File: config.mk
export PLATFORM = asap7
export DESIGN_NAME = uart_tx_arbiter
export DESIGN_NICKNAME = d
export VERILOG_FILES = /design/src/rtl/uart_tx_arbiter_pkg.sv /design/src/rtl/uart_tx_arbiter_rr_pick.sv /design/src/rtl/uart_tx_arbiter.sv
export SDC_FILE = /design/constraint.sdc
export NUM_CORES = 1
export LEC_CHECK = 0
export ABC_CLOCK_PERIOD_IN_PS = 270
export BUFFER_PORTS_ARGS = -buffer_cell BUFx4_ASAP7_75t_R
export CAP_MARGIN = 20
export CORE_MARGIN = 2
export CORE_UTILIZATION = 30
export CORNER = BC
export CTS_BUF_LIST = BUFx4_ASAP7_75t_R
export DETAILED_ROUTE_END_ITERATION = 8
export GPL_TIMING_DRIVEN = 0
export HOLD_SLACK_MARGIN = 5.0
export PLACE_DENSITY_LB_ADDON = 0.05
export SLEW_MARGIN = 20
export SYNTH_ARGS = -nofsm -noshare
export SYNTH_HDL_FRONTEND = slang
export SYNTH_SLANG_ARGS = --single-unit
File: constraint.sdc
# times in ps, capacitances in fF
create_clock -name clk -period 270 [get_ports clk]
set_clock_uncertainty 10 [all_clocks]
set_input_delay 81 -clock clk [delete_from_list [all_inputs] [get_ports clk]]
set_output_delay 81 -clock clk [all_outputs]
set_load 3 [all_outputs]
File: src/rtl/uart_tx_arbiter_pkg.sv
// Shared types and constants for the UART TX write-port arbiter.
package uart_tx_arbiter_pkg;

    typedef enum logic [1:0] {
        ST_IDLE = 2'd0,
        ST_HDR  = 2'd1,
        ST_DATA = 2'd2
    } arb_state_e;

    localparam logic [7:0] HDR_BASE_DEFAULT = 8'hA0;

    // Bit width needed to hold values 0..v-1, never less than one bit.
    function automatic int idx_width(input int v);
        return (v > 1) ? $clog2(v) : 1;
    endfunction

endpackage

File: src/rtl/uart_tx_arbiter_rr_pick.sv
// Combinational round-robin picker: first set request at or above i_ptr, with wrap-around.
module uart_tx_arbiter_rr_pick
    import uart_tx_arbiter_pkg::*;
#(
    parameter int N  = 4,
    parameter int PW = idx_width(N)
) (
    input  logic [N-1:0]  i_req,
    input  logic [PW-1:0] i_ptr,
    output logic [N-1:0]  o_pick,
    output logic [PW-1:0] o_idx,
    output logic          o_any
);

    localparam logic [PW:0] NUM_W = (PW+1)'(N);

    logic [PW:0]   w_sum;
    logic [PW:0]   w_cand;
    logic          w_hit;

    // Scan offsets from farthest to nearest so the nearest hit wins.
    always_comb begin
        o_pick = '0;
        o_idx  = '0;
        o_any  = 1'b0;
        w_sum  = '0;
        w_cand = '0;
        w_hit  = 1'b0;
        for (int k = N - 1; k >= 0; k--) begin
            w_sum  = {1'b0, i_ptr} + (PW+1)'(k);
            w_cand = (w_sum >= NUM_W) ? (w_sum - NUM_W) : w_sum;
            w_hit  = i_req[w_cand[PW-1:0]];
            o_pick = w_hit ? (N'(1'b1) << w_cand[PW-1:0]) : o_pick;
            o_idx  = w_hit ? w_cand[PW-1:0] : o_idx;
            o_any  = o_any | w_hit;
        end
    end

endmodule

File: src/rtl/uart_tx_arbiter.sv
// Round-robin arbiter sharing the UART TX FIFO write port between byte-stream requesters,
// holding each grant for a whole burst and optionally prefixing a channel-ID header byte.
module uart_tx_arbiter
    import uart_tx_arbiter_pkg::*;
#(
    parameter int         NUM_REQ   = 4,
    parameter int         DATA_BITS = 8,
    parameter int         MAX_BURST = 16,
    parameter bit         HDR_EN    = 1'b1,
    parameter logic [7:0] HDR_BASE  = HDR_BASE_DEFAULT
) (
    input  logic                           clk,
    input  logic                           rst_n,
    input  logic [NUM_REQ-1:0]             req_valid,
    input  logic [NUM_REQ*DATA_BITS-1:0]   req_data,
    input  logic [NUM_REQ-1:0]             req_last,
    output logic [NUM_REQ-1:0]             req_ready,
    input  logic                           tx_fifo_full,
    output logic                           tx_fifo_wr_en,
    output logic [DATA_BITS-1:0]           tx_fifo_din,
    output logic [NUM_REQ-1:0]             grant,
    output logic                           busy,
    output logic                           burst_cut
);

    localparam int             PW       = idx_width(NUM_REQ);
    localparam int             CW       = idx_width(MAX_BURST);
    localparam logic [CW-1:0]  LAST_CNT = CW'(MAX_BURST - 1);
    localparam logic [PW-1:0]  LAST_IDX = PW'(NUM_REQ - 1);

    arb_state_e           r_state;
    arb_state_e           w_state_nxt;
    logic [NUM_REQ-1:0]   r_grant;
    logic [PW-1:0]        r_ptr;
    logic [PW-1:0]        r_idx;
    logic [CW-1:0]        r_count;
    logic                 r_burst_cut;

    logic [NUM_REQ-1:0]   w_pick;
    logic [PW-1:0]        w_pick_idx;
    logic                 w_any;
    logic                 w_sel_valid;
    logic                 w_sel_last;
    logic [DATA_BITS-1:0] w_sel_data;
    logic [DATA_BITS-1:0] w_hdr_byte;
    logic                 w_xfer;
    logic                 w_end;

    uart_tx_arbiter_rr_pick #(
        .N  (NUM_REQ),
        .PW (PW)
    ) u_rr_pick (
        .i_req  (req_valid),
        .i_ptr  (r_ptr),
        .o_pick (w_pick),
        .o_idx  (w_pick_idx),
        .o_any  (w_any)
    );

    assign w_sel_valid = req_valid[r_idx];
    assign w_sel_last  = req_last[r_idx];
    assign w_sel_data  = req_data[r_idx*DATA_BITS +: DATA_BITS];
    assign w_hdr_byte  = DATA_BITS'(HDR_BASE) | DATA_BITS'(r_idx);
    assign w_xfer      = (r_state == ST_DATA) & w_sel_valid & ~tx_fifo_full;
    // Header bytes never reach w_xfer, so they are not counted against MAX_BURST.
    assign w_end       = w_xfer & (w_sel_last | (r_count == LAST_CNT));

    // FSM state register.
    always_ff @(posedge clk or negedge rst_n) begin
        if (!rst_n) begin
            r_state <= ST_IDLE;
        end else begin
            r_state <= w_state_nxt;
        end
    end

    // FSM next-state logic.
    always_comb begin
        w_state_nxt = r_state;
        case (r_state)
            ST_IDLE: w_state_nxt = w_any ? (HDR_EN ? ST_HDR : ST_DATA) : ST_IDLE;
            ST_HDR:  w_state_nxt = tx_fifo_full ? ST_HDR : ST_DATA;
            ST_DATA: w_state_nxt = w_end ? ST_IDLE : ST_DATA;
            default: w_state_nxt = ST_IDLE;
        endcase
    end

    // Grant, pointer, beat counter and cut-pulse registers.
    always_ff @(posedge clk or negedge rst_n) begin
        if (!rst_n) begin
            r_grant     <= '0;
            r_idx       <= '0;
            r_ptr       <= '0;
            r_count     <= '0;
            r_burst_cut <= 1'b0;
        end else begin
            r_burst_cut <= w_end & ~w_sel_last;
            case (r_state)
                ST_IDLE: begin
                    if (w_any) begin
                        r_grant <= w_pick;
                        r_idx   <= w_pick_idx;
                        r_count <= '0;
                    end
                end
                ST_DATA: begin
                    if (w_xfer) begin
                        r_count <= r_count + CW'(1);
                    end
                    if (w_end) begin
                        r_grant <= '0;
                        r_ptr   <= (r_idx == LAST_IDX) ? '0 : (r_idx + PW'(1));
                    end
                end
                default: begin
                end
            endcase
        end
    end

    // FSM outputs: FIFO write strobe/data and per-requester ready.
    always_comb begin
        req_ready     = '0;
        tx_fifo_wr_en = 1'b0;
        tx_fifo_din   = '0;
        case (r_state)
            ST_HDR: begin
                tx_fifo_wr_en = ~tx_fifo_full;
                tx_fifo_din   = w_hdr_byte;
            end
            ST_DATA: begin
                req_ready[r_idx] = ~tx_fifo_full;
                tx_fifo_wr_en    = w_sel_valid & ~tx_fifo_full;
                tx_fifo_din      = w_sel_data;
            end
            default: begin
                req_ready     = '0;
                tx_fifo_wr_en = 1'b0;
                tx_fifo_din   = '0;
            end
        endcase
    end

    assign grant     = r_grant;
    assign busy      = (r_state != ST_IDLE);
    assign burst_cut = r_burst_cut;

endmodule

Word-level counts from Yosys, hierarchy flattened
Cells that the tools add are included.
{"block": "classes", "add_sub_neg": 9, "reduce_logical": 8, "order_cmp": 10, "n_mux": 40, "shifts": 5, "n_eq_ne": 7, "bitwise_logic": 12}
{"op": "two-way mux 4 bit", "count": 9}
{"op": "variable part select 32 x 6 -> 8 bit", "count": 1}
{"op": "two-way mux 2 bit", "count": 11}
{"op": "case mux 4 bit (2 select lines)", "count": 2}
{"op": "case mux 8 bit (2 select lines)", "count": 1}
{"op": "left shift 1 x 2 -> 4 bit (first input constant)", "count": 4}
{"op": "less-than comparator 2 x 3 -> 1 bit (second input constant)", "count": 5}
{"op": "binary-select mux 1 bit (select 2 bit)", "count": 6}
{"op": ">= comparator 3 bit (second input constant)", "count": 3}
{"op": "two-way mux 1 bit", "count": 8}
{"op": "subtractor 2 x 1 -> 2 bit (second input constant)", "count": 4}
{"op": "adder 2 x 2 -> 3 bit (second input constant)", "count": 2}
{"op": "inequality test 2 bit (second input constant)", "count": 3}
{"op": "case mux 2 bit (3 select lines)", "count": 1}
{"op": "AND reduction 3 bit", "count": 2}
{"op": "bitwise AND 1 bit", "count": 5}
{"op": "adder 4 x 1 -> 4 bit (second input constant)", "count": 1}
{"op": "bitwise AND 4 bit", "count": 1}
{"op": "equality test 2 bit (second input constant)", "count": 2}
{"op": "equality test 4 bit (second input constant)", "count": 1}
{"op": "OR 1 bit", "count": 4}
{"op": "AND reduction 2 bit", "count": 2}
{"op": "nonzero test 2 bit", "count": 2}
{"op": "adder 2 x 1 -> 3 bit (second input constant)", "count": 1}
{"op": "9 further kinds", "count": 10}
{"block": "totals", "in_bits": 43, "word_cells": 97, "output_inout_bits": 19, "register_bits": 15}

Longest topological paths before layout
Gate-level depths: netlist of run 1.
{"block": "logic_depth", "depth_word": 11, "depth_mapped": 7, "depth_no_buf": 5}

By module
From an unflattened synthesis of run 1, not the netlist that was laid out.
{"block": "hier_totals", "cells_unflattened": 203, "area_unflattened_um2": 22.657}
{"mod": "uart_tx_arbiter", "area_per_inst_um2": 19.785, "cells_per_inst": 172, "seq_area_each_um2": 5.686, "instances": 1}
{"mod": "uart_tx_arbiter_rr_pick", "area_per_inst_um2": 2.872, "cells_per_inst": 31, "seq_area_each_um2": 0.000, "instances": 1}

Worst setup path after synthesis of run 1
Ideal clock, no wire load.
{"block": "synth_path", "path_type": "register to output", "startpoint": "register r_idx[0]", "endpoint": "output port tx_fifo_din[6]", "required_time_ps": 179.0, "arrival_time_ps": 178.7, "stages_incl_launch_ff": 7, "slack_ps": 0.3, "path_buffers": 2, "cell_sequence": "DFFASRHQNx1 BUFx3 INVx1 BUFx2 AO21x1 OR2x2 OA211x2"}
{"block": "synth_via", "elab_chain_cells": 2}
{"element": "start, declared", "line": "uart_tx_arbiter.sv:35", "text": "logic [PW-1:0] r_idx;"}
{"element": "start signal, assigned", "line": "uart_tx_arbiter.sv:102", "text": "r_idx <= w_pick_idx;"}
{"element": "variable part select 32 x 6 -> 8 bit", "line": "uart_tx_arbiter.sv:62", "text": "assign w_sel_data = req_data[r_idx*DATA_BITS +: DATA_BITS];"}
{"element": "case mux 8 bit (2 select lines)", "line": "uart_tx_arbiter.sv:126", "text": "case (r_state)"}
{"element": "end, declared", "line": "uart_tx_arbiter.sv:20", "text": "output logic [DATA_BITS-1:0] tx_fifo_din,"}
Every way passes these cells.

Worst setup path after layout of run 1
Same ends and word-level chain as after synthesis.

==> results of run 1 <==
-- cell families (layout without fill, tap and decap cells) --
logic type / count (synthesis) / count (layout)
other: 1 / 15
AO/OA/AOI/OAI: 69 / 69
buffers and inverters: 40 / 113
flip-flops: 15 / 15
AND/OR/NAND/NOR: 66 / 66
XOR/XNOR: 1 / 1
-- area by class of cell --
class	instances	area, µm²
sequential	15	5.69
timing repair buffer	69	7.49
multi-input combinational	136	13.6
inverter	26	1.25
tie	15	0.656
clock inverter	1	0.0583
tap	60	1.75
fill	405	35.4
buffer	14	1.60
clock buffer	3	0.306
-- registers in the layout, summed over array words and instances, names as in the netlist --
| name | cells |
|---|---|
| grant | 4 |
| r_ptr | 2 |
| r_idx | 2 |
| r_state | 2 |
| r_count | 4 |
| burst_cut | 1 |
-- layer usage --
layer / vias to the layer above / GRT usage (%) / share of wire [%]
M1: 827 / - / -
M2: 1001 / 9.70 / 36
M3: 133 / 9.41 / 45
M4: 32 / 3.46 / 14
M5: 0 / 1.84 / 4.9
M6: 0 / 0 / 0
M7: - / 0 / 0
-- synthesized netlist by cell type, drive strengths merged --
cell       count
NOR2           2
INV           26
AO22           2
OR3            7
AND3          10
AO21          32
BUF           14
AO32           7
AND2          19
NOR3           1
AND4           2
AOI21          5
OR2            9
NAND2         11
XOR2           1
DFFASRHQN     15
OAI21          4
OA21           4
OR4            5
OA211         11
AO221          2
TIEHI          1
AOI211         2
-- path summary, 6_finish.rpt --
check                         start              to
max                        r_idx[0]  tx_fifo_din[6]
min                           rst_n      r_count[2]
max reg2reg                r_idx[0]      r_count[3]
min reg2reg                grant[2]        grant[2]
max in group asynchronous     rst_n        r_idx[0]
min in group clk           grant[2]        grant[2]
-- what timing repair did --
item | CTS | global route
setup buffers | 6 | 2
pin swaps | 3 | 5
cloned | 2 | 0
resized for setup | 33 | 8
setup endpoints to repair | 13 | 12
-- critical path: cells and delay by family, from the launching register on --
kind,cells,cell delay (ps)
and+or+nand+nor,2,30
DFF,1,48
buffers and inverters,3,48
AOI/OAI and AO/OA,2,41
-- power by group through the flow --
stage / registers, W / clock network [W] / logic (W)
6_report: 0.000135 / 0.0000565 / 0.000682
5_1_grt: 0.000137 / 0.0000591 / 0.000714
4_1_cts: 0.000134 / 0.0000571 / 0.000666
3_5_place_dp: 0.000137 / 0 / 0.000581
3_3_place_gp: 0.000138 / 0 / 0.000582
2_1_floorplan: 0.000134 / 0 / 0.000443
-- metrics by stage --
stage | instances | hold WS [ps] | total power, W | instance area [µm²] | utilization (%)
floorplan | 206 | 38.6 | 0.000577 | 22.1 | -
global placement | 325 | 38.9 | 0.000719 | 29.9 | 44.1
CTS | 337 | 34.7 | 0.000858 | 31.9 | 47.1
detailed placement | 325 | 39.3 | 0.000718 | 29.9 | 44.1
global route | 339 | 35.0 | 0.000910 | 32.4 | 47.7
finish | 339 | 34.3 | 0.000873 | 32.4 | 47.7
==> metrics.yaml, run 1 <==
floorplan:
  io_pins: 62
  dieArea_um2: 156
  die_h_um: 12.5
  dieWidth_um: 12.5
  rows: 30
  initial_core_util_pct: 31.8
  core_area_um2: 67.8
logic_synthesis:
  ys_top_cells_by_area: "DFFASRHQNx1 (26%), AO21x1 (13%), AND2x2 (7.7%)"
  syn_area_um2: 21.5
  ys_seq_area_share_pct: 26.4
  synth-adder-area-share_pct: 0
  avgSynthCellArea_um2: 0.112
  syn-instance-count: 192
  synth_comb_area_leader: "compound AO/OA/AOI/OAI gates"
  yosysWarningCount: 1
  synth_compound_area_share_pct: 33.8
  synth-simple-area-share_pct: 27.6
  synth_seq_cells: 15
  yosys.cell_types.count: 27
  yosys.area.top_type: "DFFASRHQNx1"
  synth_top_area_share_pct: 26.4
  synth_xor_area_share_pct: 0.745
route:
  drt_iter0_drc: 88
  totalWireLength_um: 632
  m3_length_um: 283
  firstDrtPassIters: 4
  antenna_left: 0
  routed_via_density: 5.88
  post_drt_wl_per_cell_um: 1.86
  m2Wirelength_um: 229
  drcViolationCount: 0
  wl_m4_um: 88
  vias: 1993
timing:
  hold_violations: 0
  grt_setup_unrepaired: "true"
  relSlewSlack_pct: 85.8
  setup_viol: 11
  period_needed_ps: 298
  fmax_ghz: 3.35
  setup_tns_ps: -248
  finalMaxSlewViolations: 0
  fin_crit_sh_pct: 110
  fin_ws_ps: -28.1
  worstMarginPinSlew_ps: 45.4
setup_path:
  r2r_slack_ps: 48
  critPathLaunchType: "flip-flop"
  crit_arrival_ps: 207
  path_common_cell: "BUFx6f"
  crit_type: "reg2out"
  end_kind: "output pin"
  cp_cell_sequence: "BUFx6f -> BUFx12f -> AND2x2 -> AO21x1 -> OR2x2 -> OA211x2 -> BUFx6f"
  crit_fanout: 5
  crit_slowest_cell: "DFFASRHQNx1"
  slowest_delay_ps: 48
  required_ps: 179
  r2r_cells: 8
finish:
  final_common_cell: "BUFx4"
  area_growth_pct: 50.3
  final_cell_mix: "BUFx4 (53), AO21x1 (31), INVx1 (23)"
  final_layout_size_suffix_gt1_share_pct: 48.7
  nNetsFinal: 323
  diodes: 0
global_route:
  grt_max_degree: 16
  grt_remaining_overflow: 0
  grt_pass1_wl_um: 991
  grt_pass1_vias: 1921
  track_usage_pct: 4.96
cts:
  htreeDepth: 1
  cts_tree: "done"
  postCtsHoldBufs: 0
  cts_buffer_depth: 2
  cts_sinks: 15
  cts_root_buffer: "BUFx4"
  cts_buffers: 3
  clk_latency_ps: 37
  path_clk_slew_ps: 15
placement:
  hpwl_um: 509
  place_congestion: 0.567
  numPortBuffers: 59
  place_ws_ps: -31.9
status:
  violations: "negative setup slack"
  status: "finished with violations"
hold_path:
  hp-class: "in2async"
pwr:
  swShare_pct: 41.9
  pwr-share-seq_pct: 15.4
  clkPwrFrac_pct: 6.5
  vdd_drop_max_mv: 4.06
  p_leak_nw: 20.0
  cellPowerDensity_mw_per_mm2: 27000
  intPower_w: 0.000508
  p_comb_share_pct: 78.1
  p_sw_w: 0.000366
job:
  maxCapViolations: 0
Power figures use the tool's default switching activity.
==> inputs of run 2 (changes only) <==
RECOVER_POWER = 50   (was not set)
==> metrics.yaml, run 2 (synthesis results as in run 1) <==
route:
  routed_via_density: 5.88
  firstDrtPassIters: 4
  vias: 1993
  totalWireLength_um: 632
  m2Wirelength_um: 229
  m3_length_um: 283
  wl_m4_um: 88
  antenna_left: 0
  post_drt_wl_per_cell_um: 1.86
  drcViolationCount: 0
  routed.top_layer: "M5"
  drt_iter0_drc: 88
setup_path:
  crit_type: "reg2out"
  cp_cell_sequence: "BUFx6f -> BUFx12f -> AND2x2 -> AO21x1 -> OR2x2 -> OA211x2 -> BUFx6f"
  crit_arrival_ps: 207
  path_common_cell: "BUFx6f"
  critPathLaunchType: "flip-flop"
  crit_buf_inv: 3
  crit_slowest_cell: "DFFASRHQNx1"
  crit_family: "buffers and inverters"
  required_ps: 179
  crit_fanout: 5
  end_kind: "output pin"
  slowest_delay_ps: 48
floorplan:
  initial_core_util_pct: 31.8
  rows: 30
  dieArea_um2: 156
  core_area_um2: 67.8
  io_pins: 62
  die_h_um: 12.5
  dieWidth_um: 12.5
global_route:
  grt_pass1_vias: 1921
  track_usage_pct: 4.96
  grt_pass1_wl_um: 991
  grt_remaining_overflow: 0
  grt_max_degree: 16
pwr:
  power_w: 0.000873
  p_leak_nw: 20.0
  vdd_drop_max_mv: 4.06
  cellPowerDensity_mw_per_mm2: 27000
cts:
  clk_latency_ps: 37
  cts_root_buffer: "BUFx4"
  cts_buffers: 3
  cts_buffer_depth: 2
  htreeDepth: 1
  cts_tree: "done"
  postCtsHoldBufs: 0
  cts_sinks: 15
  path_clk_slew_ps: 15
placement:
  numPortBuffers: 59
  hpwl_um: 509
  place_congestion: 0.567
timing:
  period_needed_ps: 298
  finalMaxSlewViolations: 0
  hold_violations: 0
  fin_crit_sh_pct: 110
  holdWs_ps: 37.0
  grt_setup_unrepaired: "true"
  setup_viol: 11
  fin_ws_ps: -28.1
  relSlewSlack_pct: 84.8
  worstMarginPinSlew_ps: 48.6
  fmax_ghz: 3.35
finish:
  final_common_cell: "BUFx4"
  area_growth_pct: 50.2
  final_cell_mix: "BUFx4 (52), AO21x1 (31), INVx1 (23)"
  postLayoutCoreUtil_pct: 47.7
  final_layout_size_suffix_gt1_share_pct: 48.7
  diodes: 0
  nNetsFinal: 323
  fillers: 405
hold_path:
  hp-class: "in2async"
status:
  violations: "negative setup slack"
  status: "finished with violations"
job:
  maxCapViolations: 0
-- run 2: worst register-to-register path, stage delays in order (launching register included) --
cell,delay [ps]
DFFASRHQNx1,48
BUFx3,20
BUFx6f,14
BUFx6f,12
OA211x2,24
OR4x1,32
BUFx6f,19
AO32x1,24
OA21x2,17
-- run 2: path summary, 6_finish.rpt --
| path | from | to | slack, ps | depth (start not counted) |
|---|---|---|---|---|
| worst max-delay path | r_idx[0] | tx_fifo_din[6] | -28 | 7 |
| worst min-delay path | rst_n | r_count[2] | 37 | 1 |
| worst max register to register | r_idx[0] | r_count[3] | 48 | 8 |
| worst min register to register | grant[2] | grant[2] | 39 | 2 |
| max in group asynchronous | rst_n | r_idx[0] | 202 | 1 |
| min in group clk | grant[2] | grant[2] | 39 | 2 |
-- run 2: cell type report --
type | count | area (µm²) | area share, %
tie | 15 | 0.656 | 2.03
clock buffer | 3 | 0.306 | 0.947
clock inverter | 1 | 0.0583 | 0.180
multi-input combinational | 136 | 13.6 | 41.9
sequential | 15 | 5.69 | 17.6
buffer | 14 | 1.60 | 4.96
timing repair buffer | 69 | 7.46 | 23.1
inverter | 26 | 1.25 | 3.88
tap | 60 | 1.75 | 5.41
-- run 2: report_power, final --
group / switching [W] / internal, W / leakage, nW / total (W)
combinational: 0.000315 / 0.000367 / 18.1 / 0.000682
clock: 0.0000287 / 0.0000278 / 0.261 / 0.0000565
sequential: 0.0000221 / 0.000113 / 1.63 / 0.000135
total: 0.000366 / 0.000508 / 20.0 / 0.000873
-- run 2: stage by stage --
| step | cell area [µm²] | std cells | setup TNS, ps | setup slack (ps) |
|---|---|---|---|---|
| global placement | 29.9 | 325 | -218 | -34.3 |
| detailed placement | 29.9 | 325 | -196 | -31.9 |
| finish | 32.3 | 339 | -248 | -28.1 |
| global route | 32.3 | 339 | -317 | -33.7 |
| floorplan | 22.1 | 206 | 0 | 0.310 |
| CTS | 31.9 | 337 | -248 | -27.2 |
-- run 2: layer usage --
metal,track usage (%),up-vias
M5,1.84,0
M7,0,-
M2,9.70,1001
M1,-,827
M6,0,0
M4,3.46,32
M3,9.41,133
-- run 2: what timing repair did --
| action | in CTS | in global routing |
|---|---|---|
| setup buffers | 6 | 2 |
| pin swaps | 3 | 5 |
| resized for setup | 33 | 8 |
| setup endpoints to repair | 13 | 12 |
| cloned | 2 | 0 |
==> inputs of run 3 (changes only) <==
SYNTH_HIERARCHICAL = 1   (was not set)
SYNTH_MINIMUM_KEEP_SIZE = 0   (was not set)
==> metrics.yaml, run 3 <==
status:
  status: "finished with violations"
  violations: "negative setup slack"
timing:
  period_needed_ps: 293
  grt_setup_unrepaired: "true"
  worstMarginPinSlew_ps: 73.5
  finalMaxSlewViolations: 0
  hold_violations: 0
  relSlewSlack_pct: 77.0
  fin_crit_sh_pct: 108
  setup_viol: 10
  fin_ws_ps: -22.9
  holdWs_ps: 28.2
  fmax_ghz: 3.41
setup_path:
  path_common_cell: "BUFx6f"
  crit_fanout: 6
  cp_cell_sequence: "BUFx6f -> BUFx12f -> AND2x2 -> AO21x1 -> OR2x2 -> OA211x2 -> BUFx6f"
  critPathLaunchType: "flip-flop"
  end_kind: "output pin"
  crit_type: "reg2out"
  crit_slowest_cell: "DFFASRHQNx1"
  crit_cells: 7
  crit_family: "buffers and inverters"
  crit_buf_inv: 3
  crit_arrival_ps: 202
  required_ps: 179
  r2r_cells: 7
  slowest_delay_ps: 43
cts:
  cts_buffer_depth: 2
  cts_buffers: 3
  cts_sinks: 15
  clk_latency_ps: 38
  cts_tree: "done"
  path_clk_slew_ps: 15
  postCtsHoldBufs: 0
  cts_root_buffer: "BUFx4"
  htreeDepth: 1
pwr:
  cellPowerDensity_mw_per_mm2: 27400
  vdd_drop_max_mv: 4.83
  p_leak_nw: 20.4
route:
  m3_length_um: 264
  totalWireLength_um: 621
  m2Wirelength_um: 238
  firstDrtPassIters: 3
  routed.top_layer: "M5"
  routed_via_density: 5.82
  vias: 2042
  drt_iter0_drc: 64
  wl_m4_um: 88
  post_drt_wl_per_cell_um: 1.77
  antenna_left: 0
  drcViolationCount: 0
floorplan:
  initial_core_util_pct: 31.5
  dieArea_um2: 161
  die_h_um: 12.7
  rows: 31
  core_area_um2: 71.9
  io_pins: 62
  dieWidth_um: 12.7
logic_synthesis:
  synth_ff_type: "DFFASRHQNx1"
  synth_most_common_cell: "INVx1"
  yosys.cell_types.count: 36
  ys_seq_area_share_pct: 25.1
  syn-instance-count: 203
  synth-async-reset-ratio_pct: 100
  synth_common_cells: "INVx1 (30), AO21x1 (23), AND2x2 (20)"
  syn_area_um2: 22.7
  synth_seq_cells: 15
  yosys.area.top_type: "DFFASRHQNx1"
  yosysWarningCount: 33
  ys_top_cells_by_area: "DFFASRHQNx1 (25%), AO21x1 (8.9%), OA211x2 (8.2%)"
  synth_top_area_share_pct: 25.1
  avgSynthCellArea_um2: 0.112
finish:
  fillers: 400
  final_layout_size_suffix_gt1_share_pct: 50.2
  area_growth_pct: 47.4
  final_common_cell: "BUFx4"
  postLayoutCoreUtil_pct: 46.5
  postLayoutCellArea_um2: 33.4
  diodes: 0
  final_cell_mix: "BUFx4 (53), INVx1 (31), AO21x1 (23)"
  nNetsFinal: 333
global_route:
  grt_max_degree: 16
  track_usage_pct: 4.63
  grt_pass1_wl_um: 983
  grt_pass1_vias: 1943
  grt_remaining_overflow: 0
placement:
  place_congestion: 0.535
  placed_cell_area_um2: 31.3
  numPortBuffers: 61
  hpwl_um: 514
job:
  maxCapViolations: 0
hold_path:
  hold_path_depth: 1
  hp-class: "reg2reg"
run 3: cell count changes in the layout (fill, tap and decap cells not counted), moves of 6 or more:
| cell | before | now |
|---|---|---|
| NAND2x1 | 10 | 18 |
| AO32x1 | 7 | 1 |
| AND3x1 | 10 | 2 |
| INVx1 | 23 | 31 |
| AO21x1 | 31 | 23 |
run 3: cell type report:
type	count	area (µm²)	area share [%]
clock buffer	3	0.306	0.917
buffer	11	1.68	5.02
tap	62	1.81	5.41
timing repair buffer	68	7.16	21.4
inverter	36	1.74	5.20
tie	15	0.656	1.97
clock inverter	1	0.0583	0.175
multi-input combinational	140	14.3	42.8
sequential	15	5.69	17.0
run 3: final timing paths:
check,end,from,slack (ps)
min,grant[2],grant[2],28
max reg2reg,grant[0],r_idx[0],37
max in group asynchronous,r_idx[0],rst_n,202
max,tx_fifo_din[3],r_idx[1],-23
min reg2reg,grant[2],grant[2],28
min in group asynchronous,r_count[1],rst_n,38
run 3: worst reg2reg max path, delay by kind of cell (launching register included):
kind	cells	stage delay, ps
compound gates	2	41
flops	1	55
simple gates	2	71
buf+inv	3	43
run 3: routing by layer:
metal,track usage [%],vias up
M7,0,-
M6,0,0
M5,1.83,0
M4,3.32,27
M3,8.25,116
M2,9.40,1051
M1,-,848
run 3: cell families after synthesis:
kind of cell / count (synthesis) / synth area share, %
AO/OA/AOI/OAI: 67 / 32.4
buffers and inverters: 47 / 12.4
XOR/XNOR: 1 / 0.708
other: 1 / 0.193
AND/OR/NAND/NOR: 72 / 29.2
flip-flops: 15 / 25.1
run 3: power breakdown:
| part | total [W] | leakage (nW) | internal, W | switching (W) |
|---|---|---|---|---|
| registers | 0.000139 | 1.62 | 0.000115 | 0.0000238 |
| clock network | 0.0000575 | 0.261 | 0.0000278 | 0.0000296 |
| logic | 0.000720 | 18.5 | 0.000380 | 0.000340 |
run 3: repair_timing:
item | 4_1_cts | 5_1_grt
cloned | 1 | 0
endpoints found under the hold margin | 0 | 0
resized for setup | 36 | 4
pin swaps | 10 | 7
setup endpoints to repair | 11 | 11
setup buffers | 6 | 1
run 3: metrics by stage:
| step | instances | TNS [ps] | setup slack [ps] | total power (W) |
|---|---|---|---|---|
| final | 351 | -187 | -22.9 | 0.000916 |
| after global routing | 351 | -253 | -29.6 | 0.000957 |
| after CTS | 351 | -187 | -22.0 | 0.000923 |
| after detailed placement | 340 | -69.6 | -11.3 | 0.000789 |
| after global placement | 340 | -68.1 | -11.1 | 0.000790 |
| after floorplan | 217 | 0 | 16.7 | 0.000643 |
